<file path="src/rtl/fpga_cfg_loader_pkg.sv">
// Shared types and constants for the FPGA configuration loader: FSM states,
// CRC-16-CCITT constants and the bit/byte counter width.
package fpga_cfg_pkg;

    typedef enum logic [2:0] {
        IDLE       = 3'd0,
        CLB_SHIFT  = 3'd1,
        CONN_SHIFT = 3'd2,
        CRC_CHK    = 3'd3,
        DONE       = 3'd4,
        ERROR      = 3'd5
    } cfg_state_e;

    localparam int          CNT_W    = 16;
    localparam logic [15:0] CRC_POLY = 16'h1021;
    localparam logic [15:0] CRC_INIT = 16'hFFFF;

    // One bitwise CRC-16-CCITT step, bits fed in the order they are shifted out.
    function automatic logic [15:0] crc16_step(input logic [15:0] crc, input logic bit_in);
        logic fb;
        fb = crc[15] ^ bit_in;
        return {crc[14:0], 1'b0} ^ (fb ? CRC_POLY : 16'h0000);
    endfunction

endpackage

</file>
<file path="src/rtl/fpga_cfg_loader_serializer.sv">
// Byte-to-bit serializer: one holding byte plus an 8-bit shift register, LSB first,
// two clk per bit (phase0 drives data with scan_clk low, phase1 raises scan_clk).
module cfg_byte_serializer (
    input  logic       clk,
    input  logic       rst_n,
    input  logic       clear,
    input  logic       accept_en,
    input  logic       shift_en,
    input  logic       clk_en,
    input  logic [7:0] data,
    input  logic       valid,
    output logic       ready,
    output logic       mid_bit,
    output logic       emit,
    output logic       bit_out,
    output logic       scan_clk
);

    logic [7:0] hold_data;
    logic [7:0] shift_data;
    logic       hold_full;
    logic [3:0] shift_cnt;
    logic       phase;
    logic       accept;
    logic       take_shift;
    logic       take_hold;
    logic       take_in;
    logic       next_bit;

    assign ready   = accept_en & ~hold_full;
    assign accept  = valid & ready;
    assign mid_bit = phase;

    // A new bit may only start on a bit boundary; an empty pipeline takes the
    // incoming byte directly so a resumed stream costs no extra cycle.
    always_comb begin
        take_shift = shift_en & ~phase & (shift_cnt != 4'd0);
        take_hold  = shift_en & ~phase & (shift_cnt == 4'd0) & hold_full;
        take_in    = shift_en & ~phase & (shift_cnt == 4'd0) & ~hold_full & accept;
        emit       = take_shift | take_hold | take_in;
        next_bit   = data[0];
        if (take_shift) begin
            next_bit = shift_data[0];
        end else if (take_hold) begin
            next_bit = hold_data[0];
        end
    end

    always_ff @(posedge clk or negedge rst_n) begin
        if (!rst_n) begin
            hold_full <= 1'b0;
            shift_cnt <= 4'd0;
            phase     <= 1'b0;
            scan_clk  <= 1'b0;
            bit_out   <= 1'b0;
        end else if (clear) begin
            hold_full <= 1'b0;
            shift_cnt <= 4'd0;
            phase     <= 1'b0;
            scan_clk  <= 1'b0;
            bit_out   <= 1'b0;
        end else begin
            if (take_hold) begin
                hold_full <= 1'b0;
            end else if (accept && !take_in) begin
                hold_full <= 1'b1;
            end

            if (take_shift) begin
                shift_cnt <= shift_cnt - 4'd1;
            end else if (take_hold || take_in) begin
                shift_cnt <= 4'd7;
            end

            // Starved bit boundaries fall through to the last branch: clock low, data held.
            if (!shift_en) begin
                phase    <= 1'b0;
                scan_clk <= 1'b0;
                bit_out  <= 1'b0;
            end else if (phase) begin
                phase    <= 1'b0;
                scan_clk <= clk_en;
            end else if (emit) begin
                phase    <= 1'b1;
                scan_clk <= 1'b0;
                bit_out  <= next_bit;
            end else begin
                scan_clk <= 1'b0;
            end
        end
    end

    always_ff @(posedge clk) begin
        if (accept && !take_in) begin
            hold_data <= data;
        end
        if (take_shift) begin
            shift_data <= {1'b0, shift_data[7:1]};
        end else if (take_hold) begin
            shift_data <= {1'b0, hold_data[7:1]};
        end else if (take_in) begin
            shift_data <= {1'b0, data[7:1]};
        end
    end

endmodule

</file>
<file path="src/rtl/fpga_cfg_loader.sv">
// Configuration loader: streams a byte bitstream into the CLB chain, then the connection
// chain. Optional trailing CRC-16 check is enabled by defining CFG_LOADER_CRC_EN.
module fpga_cfg_loader
    import fpga_cfg_pkg::*;
#(
    parameter int CLB_CHAIN_LEN  = 2048,
    parameter int CONN_CHAIN_LEN = 4096
) (
    input  logic       clk,
    input  logic       rst_n,
    input  logic       cfg_start,
    input  logic [7:0] cfg_data,
    input  logic       cfg_valid,
    output logic       cfg_ready,
    output logic       scan_clk,
    output logic       clb_scan_in,
    output logic       clb_scan_en,
    output logic       conn_scan_in,
    output logic       conn_scan_en,
    output logic       cfg_busy,
    output logic       cfg_done,
    output logic       cfg_error
);

`ifdef CFG_LOADER_CRC_EN
    localparam int CRC_BYTES = 2;
`else
    localparam int CRC_BYTES = 0;
`endif
    localparam int TOTAL_BYTES = (CLB_CHAIN_LEN + CONN_CHAIN_LEN) / 8 + CRC_BYTES;

    localparam logic [CNT_W-1:0] CLB_LEN_C   = CNT_W'(CLB_CHAIN_LEN);
    localparam logic [CNT_W-1:0] CONN_LEN_C  = CNT_W'(CONN_CHAIN_LEN);
    localparam logic [CNT_W-1:0] CRC_LEN_C   = CNT_W'(16);
    localparam logic [CNT_W-1:0] TOTAL_BYTES_C = CNT_W'(TOTAL_BYTES);

    if ((CLB_CHAIN_LEN % 8) != 0 || CLB_CHAIN_LEN <= 0 || CLB_CHAIN_LEN > 65535) begin : g_bad_clb_len
        $error("CLB_CHAIN_LEN must be a positive multiple of 8 below 65536");
    end
    if ((CONN_CHAIN_LEN % 8) != 0 || CONN_CHAIN_LEN <= 0 || CONN_CHAIN_LEN > 65535) begin : g_bad_conn_len
        $error("CONN_CHAIN_LEN must be a positive multiple of 8 below 65536");
    end

    cfg_state_e       state;
    cfg_state_e       state_d;
    logic [CNT_W-1:0] bit_cnt;
    logic [CNT_W-1:0] byte_cnt;
    logic [CNT_W-1:0] cur_len;
    logic             start_ok;
    logic             busy;
    logic             chain_end;
    logic             shift_en;
    logic             accept_en;
    logic             clk_en;
    logic             mid_bit;
    logic             emit;
    logic             bit_out;
    logic             crc_ok;

    assign busy      = (state == CLB_SHIFT) || (state == CONN_SHIFT) || (state == CRC_CHK);
    assign start_ok  = cfg_start && ((state == IDLE) || (state == DONE) || (state == ERROR));
    // A chain is finished once its last bit has completed phase1.
    assign chain_end = (bit_cnt == cur_len) && !mid_bit;
    assign shift_en  = busy && !chain_end;
    assign accept_en = busy && (byte_cnt != TOTAL_BYTES_C);
    assign clk_en    = (state != CRC_CHK);

    always_comb begin
        cur_len = '0;
        case (state)
            CLB_SHIFT:  cur_len = CLB_LEN_C;
            CONN_SHIFT: cur_len = CONN_LEN_C;
            CRC_CHK:    cur_len = CRC_LEN_C;
            default:    cur_len = '0;
        endcase
    end

    cfg_byte_serializer u_ser (
        .clk       (clk),
        .rst_n     (rst_n),
        .clear     (start_ok),
        .accept_en (accept_en),
        .shift_en  (shift_en),
        .clk_en    (clk_en),
        .data      (cfg_data),
        .valid     (cfg_valid),
        .ready     (cfg_ready),
        .mid_bit   (mid_bit),
        .emit      (emit),
        .bit_out   (bit_out),
        .scan_clk  (scan_clk)
    );

`ifdef CFG_LOADER_CRC_EN
    logic [15:0] crc_acc;
    logic [15:0] crc_rx;

    // bit_out carries the freshly emitted bit while mid_bit is high.
    always_ff @(posedge clk or negedge rst_n) begin
        if (!rst_n) begin
            crc_acc <= CRC_INIT;
            crc_rx  <= '0;
        end else if (start_ok) begin
            crc_acc <= CRC_INIT;
            crc_rx  <= '0;
        end else if (mid_bit) begin
            if (state == CRC_CHK) begin
                crc_rx <= {bit_out, crc_rx[15:1]};
            end else begin
                crc_acc <= crc16_step(crc_acc, bit_out);
            end
        end
    end

    assign crc_ok    = (crc_rx == crc_acc);
    assign cfg_error = (state == ERROR);
`else
    assign crc_ok    = 1'b1;
    assign cfg_error = 1'b0;
`endif

    always_comb begin
        state_d = state;
        case (state)
            IDLE, DONE, ERROR: begin
                if (cfg_start) begin
                    state_d = CLB_SHIFT;
                end
            end
            CLB_SHIFT: begin
                if (chain_end) begin
                    state_d = CONN_SHIFT;
                end
            end
            CONN_SHIFT: begin
                if (chain_end) begin
`ifdef CFG_LOADER_CRC_EN
                    state_d = CRC_CHK;
`else
                    state_d = DONE;
`endif
                end
            end
            CRC_CHK: begin
                if (chain_end) begin
                    state_d = crc_ok ? DONE : ERROR;
                end
            end
            default: state_d = IDLE;
        endcase
    end

    always_ff @(posedge clk or negedge rst_n) begin
        if (!rst_n) begin
            state        <= IDLE;
            clb_scan_en  <= 1'b0;
            conn_scan_en <= 1'b0;
        end else begin
            state        <= state_d;
            clb_scan_en  <= (state_d == CLB_SHIFT);
            conn_scan_en <= (state_d == CONN_SHIFT);
        end
    end

    always_ff @(posedge clk or negedge rst_n) begin
        if (!rst_n) begin
            bit_cnt  <= '0;
            byte_cnt <= '0;
        end else if (start_ok) begin
            bit_cnt  <= '0;
            byte_cnt <= '0;
        end else begin
            if (busy && chain_end) begin
                bit_cnt <= '0;
            end else if (emit) begin
                bit_cnt <= bit_cnt + 1'b1;
            end
            if (cfg_valid && cfg_ready) begin
                byte_cnt <= byte_cnt + 1'b1;
            end
        end
    end

    assign clb_scan_in  = bit_out & clb_scan_en;
    assign conn_scan_in = bit_out & conn_scan_en;
    assign cfg_busy     = busy;
    assign cfg_done     = (state == DONE);

endmodule

</file>
<file path="config.mk">
export PLATFORM = ihp-sg13g2
export DESIGN_NAME = fpga_cfg_loader
export DESIGN_NICKNAME = d
export VERILOG_FILES = /design/src/rtl/fpga_cfg_loader_pkg.sv /design/src/rtl/fpga_cfg_loader_serializer.sv /design/src/rtl/fpga_cfg_loader.sv
export SDC_FILE = /design/constraint.sdc
export NUM_CORES = 1
export LEC_CHECK = 0
export ABC_AREA = 1
export ABC_CLOCK_PERIOD_IN_PS = 1300
export BUFFER_PORTS_ARGS = -buffer_cell sg13g2_buf_4
export CAP_MARGIN = 10
export CORE_ASPECT_RATIO = 1.1
export CORE_MARGIN = 25
export CORE_UTILIZATION = 54
export DETAILED_ROUTE_END_ITERATION = 12
export PLACE_DENSITY = 0.78
export SLEW_MARGIN = 25
export SYNTH_ARGS = -nofsm -noshare
export SYNTH_HDL_FRONTEND = slang
export SYNTH_SLANG_ARGS = --single-unit
</file>
<file path="constraint.sdc">
create_clock -name clk -period 1.3 [get_ports clk]
set_input_delay 0.13 -clock clk [delete_from_list [all_inputs] [get_ports clk]]
set_output_delay 0.13 -clock clk [all_outputs]
set_load 0.1 [all_outputs]
</file>
<file path="ihp-sg13g2_excerpts/config.mk">
# Some lines of ihp-sg13g2/config.mk
# The design's config.mk overrides what is set with ?=.
export DONT_USE_CELLS += \
sg13g2_lgcp_1 \
sg13g2_sighold \
sg13g2_slgcp_1 \
sg13g2_dfrbp_2
export IO_PLACER_V ?= Metal2
export IO_PLACER_H ?= Metal3
export MIN_ROUTING_LAYER    ?= Metal2
export MAX_ROUTING_LAYER    ?= Metal5
</file>
<file path="ihp-sg13g2_excerpts/tech.lef">
# Some lines of ihp-sg13g2/lef/sg13g2_tech.lef
LAYER Metal2
  TYPE ROUTING ;
  DIRECTION VERTICAL ;
  PITCH 0.48 ;
  WIDTH 0.20 ;
END Metal2
LAYER Metal3
  TYPE ROUTING ;
  DIRECTION HORIZONTAL ;
  PITCH 0.42 ;
  WIDTH 0.20 ;
END Metal3
LAYER Metal4
  TYPE ROUTING ;
  DIRECTION VERTICAL ;
  PITCH 0.48 ;
  WIDTH 0.20 ;
END Metal4
LAYER Metal5
  TYPE ROUTING ;
  DIRECTION HORIZONTAL ;
  PITCH 0.42 ;
  WIDTH 0.20 ;
END Metal5
# Some lines of ihp-sg13g2/lef/sg13g2_stdcell.lef
SITE CoreSite
  CLASS CORE ;
  SIZE 0.48 BY 3.78 ;
END CoreSite
</file>
<file path="ihp-sg13g2_excerpts/setRC.tcl">
# Some lines of ihp-sg13g2/setRC.tcl
# Resistance in kohm and capacitance in pF, per um of wire. Final timing uses extracted values instead.
set_layer_rc -layer Metal2 -resistance 2.53519E-03 -capacitance 1.69121E-04
set_layer_rc -layer Metal3 -resistance 1.54329E-03 -capacitance 1.82832E-04
set_layer_rc -layer Metal4 -resistance 6.31424E-04 -capacitance 1.66454E-04
set_layer_rc -layer Metal5 -resistance 6.84051E-04 -capacitance 8.57431E-05
set_wire_rc -signal -resistance 2.07259E-03 -capacitance 1.73072E-04
set_wire_rc -clock -resistance 2.48603E-03 -capacitance 1.44812E-04
</file>
<file path="ihp-sg13g2_excerpts/cells.lib">
/* Parts of the Liberty data used for synthesis and timing (excerpt, values as in the source).
   Cells: for some kinds of gate, the type with the most total area after synthesis of run 1. Some
   cells of the worst setup path after synthesis of run 1 are included. Delay tables are given for
   some arcs of that path. Other cells, attributes and tables are omitted. */
/* ihp-sg13g2/lib/sg13g2_stdcell_typ_1p20V_25C.lib */
library (sg13g2_stdcell_typ_1p20V_25C) {
  delay_model : table_lookup;
  capacitive_load_unit (1,pf);
  leakage_power_unit : "1pW";
  time_unit : "1ns";
  voltage_unit : "1V";
  nom_temperature : 25;
  nom_voltage : 1.2;
  operating_conditions (sg13g2_stdcell_typ_1p20V_25C) {
    process : 1;
    temperature : 25;
    voltage : 1.2;
  }
  lu_table_template (TIMING_DELAY_7x7ds1) {
    variable_1 : input_net_transition;
    variable_2 : total_output_net_capacitance;
  }
  cell (sg13g2_dfrbpq_1) {
    area : 48.9888;
    cell_leakage_power : 510.516;
    pin (Q) {
      direction : "output";
      function : "IQ";
    }
    pin (CLK) {
      direction : "input";
      capacitance : 0.00276968;
    }
    pin (D) {
      direction : "input";
      capacitance : 0.00141962;
    }
    pin (RESET_B) {
      direction : "input";
      capacitance : 0.00508666;
    }
    ff (IQ,IQN) {
      clear : "RESET_B'";
      clocked_on : "CLK";
      next_state : "D";
    }
  }
  cell (sg13g2_inv_1) {
    area : 5.4432;
    cell_leakage_power : 63.0032;
    pin (Y) {
      direction : "output";
      function : "!(A)";
    }
    pin (A) {
      direction : "input";
      capacitance : 0.00286745;
    }
  }
  cell (sg13g2_nand2_1) {
    area : 7.2576;
    cell_leakage_power : 81.2456;
    pin (Y) {
      direction : "output";
      function : "!(A*B)";
    }
    pin (A) {
      direction : "input";
      capacitance : 0.00288593;
    }
    pin (B) {
      direction : "input";
      capacitance : 0.00297812;
    }
  }
  cell (sg13g2_nand3_1) {
    area : 9.072;
    pin (Y) {
      direction : "output";
      function : "!(A*B*C)";
      timing () {
        related_pin : "C";
        timing_sense : negative_unate;
        timing_type : combinational;
        cell_fall (TIMING_DELAY_7x7ds1) {
          index_1 ("0.0186, 0.0966, 0.174, 0.3294, 0.6408, 1.263, 2.5074");
          index_2 ("0.001, 0.0234, 0.039, 0.0648, 0.108, 0.18, 0.3");
          values ( \
            "0.0571511, 0.192513, 0.285443, 0.439264, 0.696317, 1.12471, 1.839", \
            "0.0828929, 0.223763, 0.317191, 0.471129, 0.728545, 1.15743, 1.87152", \
            "0.099889, 0.250183, 0.344842, 0.499122, 0.756678, 1.18554, 1.8998", \
            "0.123249, 0.295429, 0.395541, 0.55316, 0.811579, 1.24064, 1.95658", \
            "0.153729, 0.37037, 0.482429, 0.65214, 0.919915, 1.35218, 2.06685", \
            "0.191117, 0.4857, 0.621321, 0.817591, 1.11162, 1.56554, 2.29138", \
            "0.248953, 0.650458, 0.832689, 1.07665, 1.42319, 1.93123, 2.70611" \
          );
        }
      }
    }
    pin (A) {
      direction : "input";
      capacitance : 0.00287977;
    }
    pin (B) {
      direction : "input";
      capacitance : 0.00300949;
    }
    pin (C) {
      direction : "input";
      capacitance : 0.00297917;
    }
  }
  cell (sg13g2_nor2_1) {
    area : 7.2576;
    cell_leakage_power : 82.9235;
    pin (Y) {
      direction : "output";
      function : "!(A+B)";
    }
    pin (A) {
      direction : "input";
      capacitance : 0.00304068;
    }
    pin (B) {
      direction : "input";
      capacitance : 0.00291906;
    }
  }
  cell (sg13g2_nor2_2) {
    area : 10.8864;
    pin (Y) {
      direction : "output";
      function : "!(A+B)";
      timing () {
        related_pin : "B";
        timing_sense : negative_unate;
        timing_type : combinational;
        cell_fall (TIMING_DELAY_7x7ds1) {
          index_1 ("0.0186, 0.0966, 0.174, 0.3294, 0.6408, 1.263, 2.5074");
          index_2 ("0.001, 0.0234, 0.039, 0.0648, 0.108, 0.18, 0.3");
          values ( \
            "0.0197571, 0.0476104, 0.0650549, 0.0937577, 0.141823, 0.221673, 0.354802", \
            "0.0386333, 0.0870498, 0.10944, 0.141944, 0.191559, 0.271936, 0.405015", \
            "0.0485818, 0.112864, 0.141504, 0.180362, 0.23623, 0.320312, 0.454285", \
            "0.060578, 0.150354, 0.188545, 0.239802, 0.308881, 0.40617, 0.549165", \
            "0.0757694, 0.202549, 0.257308, 0.327136, 0.420615, 0.5438, 0.714947", \
            "0.0931214, 0.270547, 0.349765, 0.451501, 0.580804, 0.751288, 0.973879", \
            "0.108972, 0.352664, 0.46555, 0.612956, 0.803258, 1.04346, 1.35258" \
          );
        }
      }
    }
    pin (A) {
      direction : "input";
      capacitance : 0.00580332;
    }
    pin (B) {
      direction : "input";
      capacitance : 0.00560432;
    }
  }
}
</file>
**The excerpt's cells in the synthesized netlist of run 1**

Cells by type:

| library cell | number | area (µm²) |
|---|---|---|
| dfrbpq_1 | 60 | 2939.3 |
| nand2_1 | 63 | 457.2 |
| nor2_1 | 46 | 333.8 |
| inv_1 | 49 | 266.7 |
| nand3_1 | 22 | 199.6 |
| nor2_2 | 8 | 87.1 |
| other types (26) | 139 | 1453.0 |
| total | 387 | 5736.8 |

**Slew, load and delay along the worst setup path after synthesis of run 1**

OpenSTA, ideal clock, no wires.

- Kind: reg-to-reg
- Launch clock arrival: 0.0000 ns

Arcs:

| library cell | timing arc | transitions | input transition (ns) | load (pF) | cell delay (ns) | arrival at the output (ns) |
|---|---|---|---|---|---|---|
| dfrbpq_1 | CLK to Q | rise to rise | 0.0000 | 0.0237 | 0.2132 | 0.2132 |
| nor2_2 | B to Y | rise to fall | 0.1042 | 0.0118 | 0.0637 | 0.2769 |
| nor2_2 | B to Y | fall to rise | 0.0420 | 0.1060 | 0.3496 | 0.6264 |
| inv_1 | A to Y | rise to fall | 0.4471 | 0.0117 | 0.1473 | 0.7738 |
| nor2_1 | B to Y | fall to rise | 0.1135 | 0.0062 | 0.0957 | 0.8694 |
| nand3_1 | C to Y | rise to fall | 0.0851 | 0.0036 | 0.0950 | 0.9644 |
| buf_4 | A to X | fall to fall | 0.0583 | 0.0201 | 0.0948 | 1.0593 |
| inv_1 | A to Y | fall to rise | 0.0315 | 0.0117 | 0.0563 | 1.1156 |
| buf_8 | A to X | rise to rise | 0.0570 | 0.0331 | 0.0871 | 1.2027 |
| nand4_1 | C to Y | rise to fall | 0.0315 | 0.0086 | 0.1438 | 1.3466 |
| nand2b_1 | B to Y | fall to rise | 0.1428 | 0.0029 | 0.0687 | 1.4152 |
| nand2_1 | A to Y | rise to fall | 0.0506 | 0.0028 | 0.0479 | 1.4631 |
| nor2_1 | B to Y | fall to rise | 0.0427 | 0.0014 | 0.0450 | 1.5081 |

- Arrival time: 1.5081 ns
- Required time: 1.1792 ns
- Slack: -0.3289 ns

==> impl_metrics.tcl, run 1 <==
set metrics [dict create \
    status "complete, but fails checks" \
    violations "max-fanout violations, negative setup slack" \
    finalClockSkew_ns 0.00426 \
    syn_avg_cell_area_um2 14.8 \
    critPathSlowestCell "dfrbpq_2" \
    routed_wl_mm 11.9 \
    final_nets 551 \
    place_area_um2 6500 \
    yosysTopAreaCell "dfrbpq_1" \
    ios 21 \
    critPathMaxStageDelay_ns 0.22 \
    die_area_um2 23400 \
    wl_metal2_mm 6.53 \
    wl_per_cell_um 21.5 \
    hold_end "state[2]" \
    ys_ff_latch 60 \
    seq_area_frac_synth_pct 51.2 \
    clk_path_buf_depth 2 \
    die_x_um 148 \
    crit_path_end_kind "flop" \
    rows 28 \
    hold_path_depth 2 \
    grt_max_degree 17 \
    hp-start "cfg_start" \
    cts_max_level 4 \
    synth_area_leaders "dfrbpq_1 (51%), nand2_1 (8.0%), nor2_1 (5.8%)" \
    synth_most_common_cell "nand2_1" \
    slew_headroom_pct 90.1 \
    syn_inst 387 \
    p_leak_nw 223 \
    routed_via_density 5.80 \
    overflow 0 \
    clkSinkCount 60 \
    highest_layer "Metal4" \
    fill_cells 412 \
    clk_pin_slew_ns 0.03 \
    reg2reg_to "byte_cnt[8]" \
    cpMostUsedCell "nor2_2" \
    drv_fanout 1 \
    ir_worst_vdd_uv 8900 \
    antenna_cells 0 \
    hp-class "in2reg" \
    timing_hold_violations_final 0 \
    crit_required_ns 1.49 \
    dp_slack_ns -0.0660 \
    crit_arrival_ns 1.61 \
    synth_common_cells "nand2_1 (63), dfrbpq_1 (60), inv_1 (49)" \
    place_congestion 0.494 \
    via_count 3204 \
    rsz0062_at_grt "true" \
    root_buffer "buf_4" \
    regToRegSetupSlack_ns -0.11 \
    n_tap_cell 0 \
    crit_start "state[0]" \
    yosysUniqueCellTypes 32 \
    ys.flop_type "dfrbpq_1" \
    drt.antenna.violating_nets 0 \
    areaGrowthSynthToFinish_pct 35.9 \
    numCtsBuffers 17 \
    crit_type "reg2reg" \
    hpwl_mm 7.39 \
    period_share_pct 109 \
    drive_above_1_share_pct 29.0 \
    utilization_pct 75.6 \
    instances_no_fill 552 \
    cap_violations 0 \
    p_total_mw 7.96 \
    grt_pass1_vias 3018 \
    die_height_um 158 \
    cts_tree "done" \
    ys_warn_count 1 \
    drc 0 \
    fin_crit_ns 1.41 \
    setup_viol 48 \
    syn-cell-area_um2 5740 \
    yosys.area.top_type_share_pct 51.2 \
    max_freq_mhz 707 \
    start_util_pct 55.6 \
    coreArea_um2 10300 \
    dr_wl_metal4_um 884 \
    reg2regPathDepth 13 \
    grt_first_pass_wirelength_mm 17.6 \
    postLayoutCellArea_um2 7800 \
    drtIter0Drc 302 \
    tightest_slew_ns 0.249 \
    port_buffers 19 \
    worstSkewPairLatency_ns 0.33 \
    path_cells "buf_1, nor2_2, nor2_2, inv_2, nor2_2, nand3_1, buf_2, buf_1, nor2b_2, nand2_2, nor2_2, nor2_1, nor3_1" \
    grtUsageTotal_pct 6.65 \
    dr.pass1.iters 5 \
    wl_metal3_mm 4.46 \
    antenna_found_initial 0 \
    slew_violations 0 \
    cp-start-kind "flop" \
    place_inst 471 \
    r2r-start "state[0]" \
    finalWorstSetupSlack_ns -0.115 \
    crit_path_max_fanout 4 \
    p_per_area_nw_per_um2 1020 \
]
[worst max-delay path: cells and delay by family, from the launching register on]
kind,cells,cell delay (ns)
flops,1,0.22
buf+inv,4,0.37
simple gates,9,0.68
[routing by layer]
layer   vias up  global-route usage [%]
Metal5        -                       0
Metal4        0                       0
Metal3      150                    9.24
Metal2     1463                    18.6
Metal1     1591                       -
[metrics by stage]
| stage | hold WS [ns] | TNS, ns |
|---|---|---|
| 6_report | 0.0188 | -2.60 |
| 5_1_grt | 0.0110 | -7.68 |
| 4_1_cts | 0.00249 | -0.0412 |
| 3_5_place_dp | 0.281 | -0.574 |
| 3_3_place_gp | 0.279 | -0.0329 |
| 2_1_floorplan | 0.227 | -7.56 |
[cell usage in the layout, fill, tap and decap left out, drive strengths merged]
master,synthesis,final
a22oi,9,9
nand3,22,22
dfrbpq,60,60
dlygate4sd3,0,8
nor4,2,2
nor2,54,54
tielo,1,1
nand3b,1,1
inv,53,57
tiehi,1,15
nand4,3,3
a21oi,21,21
mux2,5,5
buf,11,150
and2,3,3
nor3,19,19
o21ai,24,24
a221oi,1,1
nand2,74,74
nand2b,10,10
nor2b,11,11
and3,1,1
xnor2,1,1
[cell families after synthesis]
kind of cell              after synthesis  share of synthesized area (%)
and+or+nand+nor                       200                           29.6
buffers and inverters                  64                           7.78
DFF                                    60                           51.2
AOI/OAI and AO/OA                      55                           9.26
muxes                                   5                           1.58
other                                   2                          0.253
xor gates and xnor gates                1                          0.253
[worst max path at each step]
stage               endpoint  slack, ns  depth (start not counted)
4_1_cts         byte_cnt[15]      -0.02                         12
3_3_place_gp     bit_cnt[15]      -0.03                          8
2_1_floorplan     bit_cnt[7]      -0.21                         12
5_1_grt          bit_cnt[15]      -0.21                         12
6_report         byte_cnt[8]      -0.11                         13
3_5_place_dp   u_ser.bit_out      -0.07                         13
[area by class of cell]
type	instances	area, µm²	share of cell area, %
Clock buffer	28	472	6.05
Clock inverter	4	21.8	0.279
Inverter	53	321	4.12
Multi-Input combinational cell	261	2570	33.0
Sequential cell	60	2960	37.9
Tie cell	16	116	1.49
Timing Repair Buffer	130	1340	17.2
[power by group]
| group | switching, mW | total [mW] | internal (mW) |
|---|---|---|---|
| clock | 0.583 | 1.61 | 1.03 |
| combinational | 1.59 | 2.84 | 1.24 |
| sequential | 0.242 | 3.51 | 3.26 |
[flip-flops by register name (all words and copies together), names as in the netlist]
name,cells
u_ser.hold_full,1
conn_scan_en,1
bit_cnt,16
u_ser.hold_data,8
state,3
clb_scan_en,1
byte_cnt,16
u_ser.mid_bit,1
u_ser.scan_clk,1
u_ser.shift_cnt,4
u_ser.bit_out,1
u_ser.shift_data,7
[what timing repair did]
item | in CTS | in global routing
resized for setup | 24 | 62
pin swaps | 16 | 23
setup buffers | 21 | 24
hold buffers | 6 | 2
endpoints found under the hold margin | 8 | 2
endpoints found under the setup margin | 28 | 56
(Power assumes the default switching activity.)
==> inputs of run 2 (changes only) <==
--- a/config.mk
+++ b/config.mk
@@ -6,7 +6,7 @@
 export NUM_CORES = 1
 export LEC_CHECK = 0
 export ABC_AREA = 1
-export ABC_CLOCK_PERIOD_IN_PS = 1300
+export ABC_CLOCK_PERIOD_IN_PS = 1200
 export BUFFER_PORTS_ARGS = -buffer_cell sg13g2_buf_4
 export CAP_MARGIN = 10
 export CORE_ASPECT_RATIO = 1.1
@@ -14,6 +14,7 @@
 export CORE_UTILIZATION = 54
 export DETAILED_ROUTE_END_ITERATION = 12
 export PLACE_DENSITY = 0.78
+export SETUP_SLACK_MARGIN = 0.2
 export SLEW_MARGIN = 25
 export SYNTH_ARGS = -nofsm -noshare
 export SYNTH_HDL_FRONTEND = slang
==> constraint.sdc (replaced) <==
create_clock -name clk -period 1.2 [get_ports clk]
set_input_delay 0.12 -clock clk [delete_from_list [all_inputs] [get_ports clk]]
set_output_delay 0.12 -clock clk [all_outputs]
set_load 0.1 [all_outputs]
==> run 2 against run 1 <==
First-iteration DRC count up 50%. Power increased by 30%. Wire length is 59% higher. Maximum frequency is 11% lower. Combinational power rose by 65%. The flow still finishes with violations (max-fanout violations, negative setup slack). Critical endpoint is now bit_cnt[14]. Critical path type unchanged. Final cell count increased by 20%. Sequential share of layout area is 6.3 points lower. Worst hold slack improved by 0.082 ns. Setup slack worse by 0.27 ns. Global-route usage is 2.8 points higher. Die area stayed put. Largest cell class unchanged.
==> impl_metrics.tcl, run 2 (synthesized netlist as in run 1, its figures left out) <==
set metrics [dict create \
    violations "max-fanout violations, negative setup slack" \
    max_freq_mhz 632 \
    fin_crit_ns 1.58 \
    crit_type "reg2reg" \
    routed_wl_mm 18.9 \
    power_switching_share_pct 33.4 \
    crit_path_max_fanout 8 \
    cts_tree "done" \
    die_area_um2 23400 \
    hold_ws_ns 0.101 \
    cap_violations 0 \
    die_height_um 158 \
    routed_via_density 6.29 \
    drtIter0Drc 454 \
    grt_first_pass_wirelength_mm 24.3 \
    drc 0 \
    rows 28 \
    p_int_mw 6.87 \
    cp-start-kind "flop" \
    postLayoutCellArea_um2 9340 \
    rsz0062_at_grt "true" \
    hp-class "in2reg" \
    crit_required_ns 1.41 \
    place_area_um2 7000 \
    ios 21 \
    p_comb_share_pct 45.5 \
    crit_path_end_kind "flop" \
    clk_pin_slew_ns 0.03 \
    cpMostUsedCell "nand2_2" \
    drt.antenna.violating_nets 0 \
    setup_viol 60 \
    critPathMaxStageDelay_ns 0.21 \
    drv_fanout 1 \
    dr_wl_metal4_mm 2.95 \
    finalWorstSetupSlack_ns -0.382 \
    cts_max_level 4 \
    die_x_um 148 \
    dp_slack_ns -0.226 \
    tns_ns -16.55 \
    wl_per_cell_um 28.5 \
    numCtsBuffers 17 \
    root_buffer "buf_4" \
    crit_arrival_ns 1.80 \
    status "complete, but fails checks" \
    drive_above_1_share_pct 38.1 \
    place_inst 532 \
    p_total_mw 10.3 \
    place_congestion 0.495 \
    switchingPower_mw 3.44 \
    p_per_area_nw_per_um2 1100 \
    ir_worst_vdd_uv 10900 \
    fill_cells 248 \
    hpwl_mm 8.35 \
    wl_metal2_mm 9.58 \
    slew_headroom_pct 89.6 \
    start_util_pct 55.6 \
    grt_pass1_vias 3651 \
    antenna_found_initial 0 \
    finalClockSkew_ns 0.00777 \
    coreArea_um2 10300 \
    port_buffers 19 \
    clkSinkCount 60 \
    antenna_cells 0 \
    grt_max_degree 17 \
    highest_layer "Metal5" \
    instances_no_fill 662 \
    final_nets 661 \
    areaGrowthSynthToFinish_pct 62.7 \
    n_tap_cell 0 \
    timing_hold_violations_final 0 \
    utilization_pct 90.5 \
    overflow 0 \
    path_cells "inv_4, nand2_2, inv_2, nand2_2, nand2_2, nand2_2, nand2_2, nor2_2, buf_1, nor3_2, nand2_2, nand2_2, buf_8, buf_16, nand3_1, o21ai_1" \
    tightest_slew_ns 0.261 \
    p_leak_nw 172 \
    layout_common_cells "buf_1 (156), dfrbpq_1 (52), nand2_2 (42)" \
    period_share_pct 132 \
    critPathSlowestCell "dfrbpq_2" \
    dr.pass1.iters 5 \
    clk_path_buf_depth 2 \
    worstSkewPairLatency_ns 0.34 \
    reg_top3 "bit_cnt (16), byte_cnt (16), u_ser.hold_data (8)" \
    wl_metal3_mm 6.31 \
    slew_violations 0 \
    grtUsageTotal_pct 9.45 \
    mostFrequentLayoutCell "buf_1" \
    p_clk_share_pct 17.7 \
    power.share.sequential_pct 36.8 \
    via_count 4162 \
]
## run 2: changes by cell type in the layout (fill, tap and decap cells not counted), sizes merged
cell / previous run / this run
buf: 150 / 258
dlygate4sd3: 8 / 10
## run 2: power by group through the flow
| stage | Combinational (mW) | Sequential (mW) | Clock, mW |
|---|---|---|---|
| after floorplan | 1.63 | 3.84 | 0 |
| after global placement | 2.72 | 3.72 | 0 |
| after detailed placement | 2.81 | 3.74 | 0 |
| after CTS | 3.89 | 3.73 | 1.76 |
| after global routing | 4.95 | 3.83 | 1.92 |
| final | 4.68 | 3.79 | 1.82 |
## run 2: worst max-delay path, delay by kind of cell (launching register included)
kind,cells,cell delay [ns]
AO/OA/AOI/OAI,1,0.06
buffers and inverters,5,0.36
flip-flops,1,0.21
AND/OR/NAND/NOR,10,0.83
## run 2: final cells by class
cell class	count	area (µm²)	share of cell area, %
Clock buffer	28	472	5.05
Timing Repair Buffer	240	2630	28.2
Clock inverter	4	21.8	0.233
Sequential cell	60	2950	31.6
Tie cell	16	116	1.24
Inverter	53	361	3.87
Multi-Input combinational cell	261	2780	29.8
## run 2: timing repair
action | CTS | global route
pin swaps | 33 | 40
resized for setup | 126 | 73
setup buffers | 61 | 27
hold buffers | 10 | 0
endpoints found under the setup margin | 63 | 63
endpoints found under the hold margin | 12 | 0
gates cloned | 0 | 0
## run 2: metal layers
metal,up-vias,global-route usage [%]
Metal3,377,12.1
Metal5,-,0
Metal2,1964,26.8
Metal1,1815,-
Metal4,6,0.908
## run 2: final timing paths
kind                                      end  cells past startpoint               start  slack [ns]
max                               bit_cnt[14]                     16            state[2]       -0.38
min                              conn_scan_en                      4           cfg_start        0.10
max reg2reg                       bit_cnt[14]                     16            state[2]       -0.38
min reg2reg                u_ser.hold_data[6]                      2  u_ser.hold_data[6]        0.30
max in group asynchronous         clb_scan_en                      4               rst_n        0.47
min in group asynchronous        byte_cnt[12]                      2               rst_n        0.36
==> inputs of run 3 (changes only) <==
--- a/config.mk
+++ b/config.mk
@@ -6,14 +6,16 @@
 export NUM_CORES = 1
 export LEC_CHECK = 0
 export ABC_AREA = 1
-export ABC_CLOCK_PERIOD_IN_PS = 1200
+export ABC_CLOCK_PERIOD_IN_PS = 1600
 export BUFFER_PORTS_ARGS = -buffer_cell sg13g2_buf_4
 export CAP_MARGIN = 10
+export CELL_PAD_IN_SITES_DETAIL_PLACEMENT = 0
+export CELL_PAD_IN_SITES_GLOBAL_PLACEMENT = 2
 export CORE_ASPECT_RATIO = 1.1
 export CORE_MARGIN = 25
-export CORE_UTILIZATION = 54
+export CORE_UTILIZATION = 39
 export DETAILED_ROUTE_END_ITERATION = 12
-export PLACE_DENSITY = 0.78
+export PLACE_DENSITY_LB_ADDON = 0.1
 export SETUP_SLACK_MARGIN = 0.2
 export SLEW_MARGIN = 25
 export SYNTH_ARGS = -nofsm -noshare
==> constraint.sdc (replaced) <==
create_clock -name clk -period 1.6 [get_ports clk]
set_input_delay 0.16 -clock clk [delete_from_list [all_inputs] [get_ports clk]]
set_output_delay 0.16 -clock clk [all_outputs]
set_load 0.1 [all_outputs]
==> run 3 against run 2 <==
The run ends with max-fanout violations unresolved. Utilization fell by 39 points. Maximum frequency rose by 13%. Count of clock-buffer cells in the layout did not move. Global-route usage fell by 4.4 points. First-iteration DRC count fell by 72%. Register-to-register slack improved by 0.58 ns. Design area fell by 20%. Sequential share of layout area rose by 8.3 points. Sequential cell count did not move. Critical endpoint is now bit_cnt[3].
==> impl_metrics.tcl, run 3 (synthesized netlist as in run 1, its figures left out) <==
set metrics [dict create \
    hpwl_mm 7.76 \
    p_per_area_nw_per_um2 834 \
    p_total_mw 6.19 \
    die_x_um 166 \
    worstSkewPairLatency_ns 0.34 \
    die_height_um 177 \
    drc 0 \
    reg2regPathDepth 13 \
    overflow 0 \
    regToRegSetupSlack_ns 0.20 \
    rsz0062_at_grt "true" \
    status "complete, but fails checks" \
    critPathMaxStageDelay_ns 0.19 \
    p_leak_nw 474 \
    cpMostUsedCell "nand2_2" \
    drive_above_1_share_pct 27.3 \
    drv_fanout 1 \
    cp_top_family "simple AND/OR/NAND/NOR gates" \
    hp-start "cfg_data[6]" \
    crit_arrival_ns 1.62 \
    utilization_pct 51.7 \
    max_freq_mhz 715 \
    antenna_cells 0 \
    grt_max_degree 17 \
    tightest_slew_ns 0.236 \
    mostFrequentLayoutCell "buf_1" \
    r2r-start "byte_cnt[4]" \
    path_buf_inv 3 \
    slew_violations 0 \
    tns_ns 0 \
    place_area_um2 6170 \
    reg2reg_to "bit_cnt[3]" \
    clk_pin_slew_ns 0.03 \
    hold_ws_ns 0.0238 \
    numCtsBuffers 17 \
    dp_slack_ns 0.0635 \
    rows 33 \
    clk_path_buf_depth 2 \
    finalClockSkew_ns 0.00853 \
    path_cells "inv_2, nand2b_1, nor4_2, nand2_2, nand3_1, buf_4, nand2_2, nand2_2, nand2_2, buf_8, nand2b_1, nand2_2, a21oi_2" \
    cap_violations 0 \
    switchingPower_mw 1.85 \
    critPathSlowestCell "dfrbpq_2" \
    p_comb_share_pct 32.9 \
    routed_wl_mm 10.7 \
    place_inst 433 \
    grt_first_pass_wirelength_mm 16.7 \
    violations "max-fanout violations" \
    p_clk_share_pct 21.2 \
    grtUsageTotal_pct 5.01 \
    ios 21 \
    crit_path_end_kind "flop" \
    wl_per_cell_um 20.8 \
    port_buffers 19 \
    crit_required_ns 1.82 \
    cp-start-kind "flop" \
    reg_top3 "bit_cnt (16), byte_cnt (16), u_ser.hold_data (8)" \
    via_count 2774 \
    slew_headroom_pct 90.6 \
    hold_path_depth 3 \
    setup_viol 0 \
    antenna_found_initial 0 \
    instances_no_fill 517 \
    postLayoutCellArea_um2 7420 \
    timing_hold_violations_final 0 \
    final_nets 516 \
    finalWorstSetupSlack_ns 0.201 \
    dr.pass1.iters 4 \
    crit_path_max_fanout 5 \
    fin_crit_ns 1.40 \
    cts_max_level 4 \
    power_switching_share_pct 29.9 \
    crit_type "reg2reg" \
    clkSinkCount 60 \
    ir_worst_vdd_uv 26100 \
    die_area_um2 29400 \
    routed_via_density 5.37 \
    drtIter0Drc 125 \
    start_util_pct 39.9 \
    cts_tree "done" \
    hold_end "u_ser.hold_data[6]" \
    grt_pass1_vias 2729 \
    hp-class "in2reg" \
    layout_common_cells "buf_1 (65), dfrbpq_1 (47), inv_1 (44)" \
    root_buffer "buf_4" \
    place_congestion 0.458 \
    n_tap_cell 0 \
    areaGrowthSynthToFinish_pct 29.4 \
    power.share.sequential_pct 45.9 \
    period_share_pct 87.4 \
    p_int_mw 4.34 \
    coreArea_um2 14400 \
    drt.antenna.violating_nets 0 \
]
[run 3: final cells by class]
cell class	instances	area, µm²
multi-input combinational	261	2500
inverter	53	323
timing repair buffer	95	1030
tie	16	116
sequential	60	2960
clock inverter	4	21.8
clock buffer	28	472
fill	856	6950
[run 3: what timing repair did]
item,4_1_cts,5_1_grt
pin swaps,9,28
setup buffers,13,32
resized for setup,9,63
setup endpoints to repair,41,46
hold endpoints to repair,1,6
hold buffers,1,6
[run 3: metal layers]
layer   track usage, %  up-vias  wire, µm
Metal1               -     1523         -
Metal2            12.4     1224      5980
Metal3            8.15       27      4660
Metal4               0        0        90
Metal5               0        -         0
[run 3: worst max-delay path by stage]
stage	startpoint	endpoint	depth (start not counted)
after CTS	state[1]	bit_cnt[9]	12
after global routing	state[1]	bit_cnt[12]	13
after floorplan	state[1]	bit_cnt[7]	12
after detailed placement	state[1]	byte_cnt[8]	11
final	byte_cnt[4]	bit_cnt[3]	13
after global placement	state[1]	byte_cnt[5]	11
[run 3: tightest hold or removal path: stages]
cell and delay, ns:
buf_4 0.06, inv_1 0.04, o21ai_1 0.07
[run 3: power groups by stage]
stage | logic (mW) | registers, mW | clock network, mW
4_1_cts | 1.71 | 2.83 | 1.34
5_1_grt | 2.24 | 2.88 | 1.41
6_report | 2.04 | 2.84 | 1.31
3_3_place_gp | 1.62 | 2.84 | 0
2_1_floorplan | 1.22 | 2.88 | 0
3_5_place_dp | 1.61 | 2.85 | 0
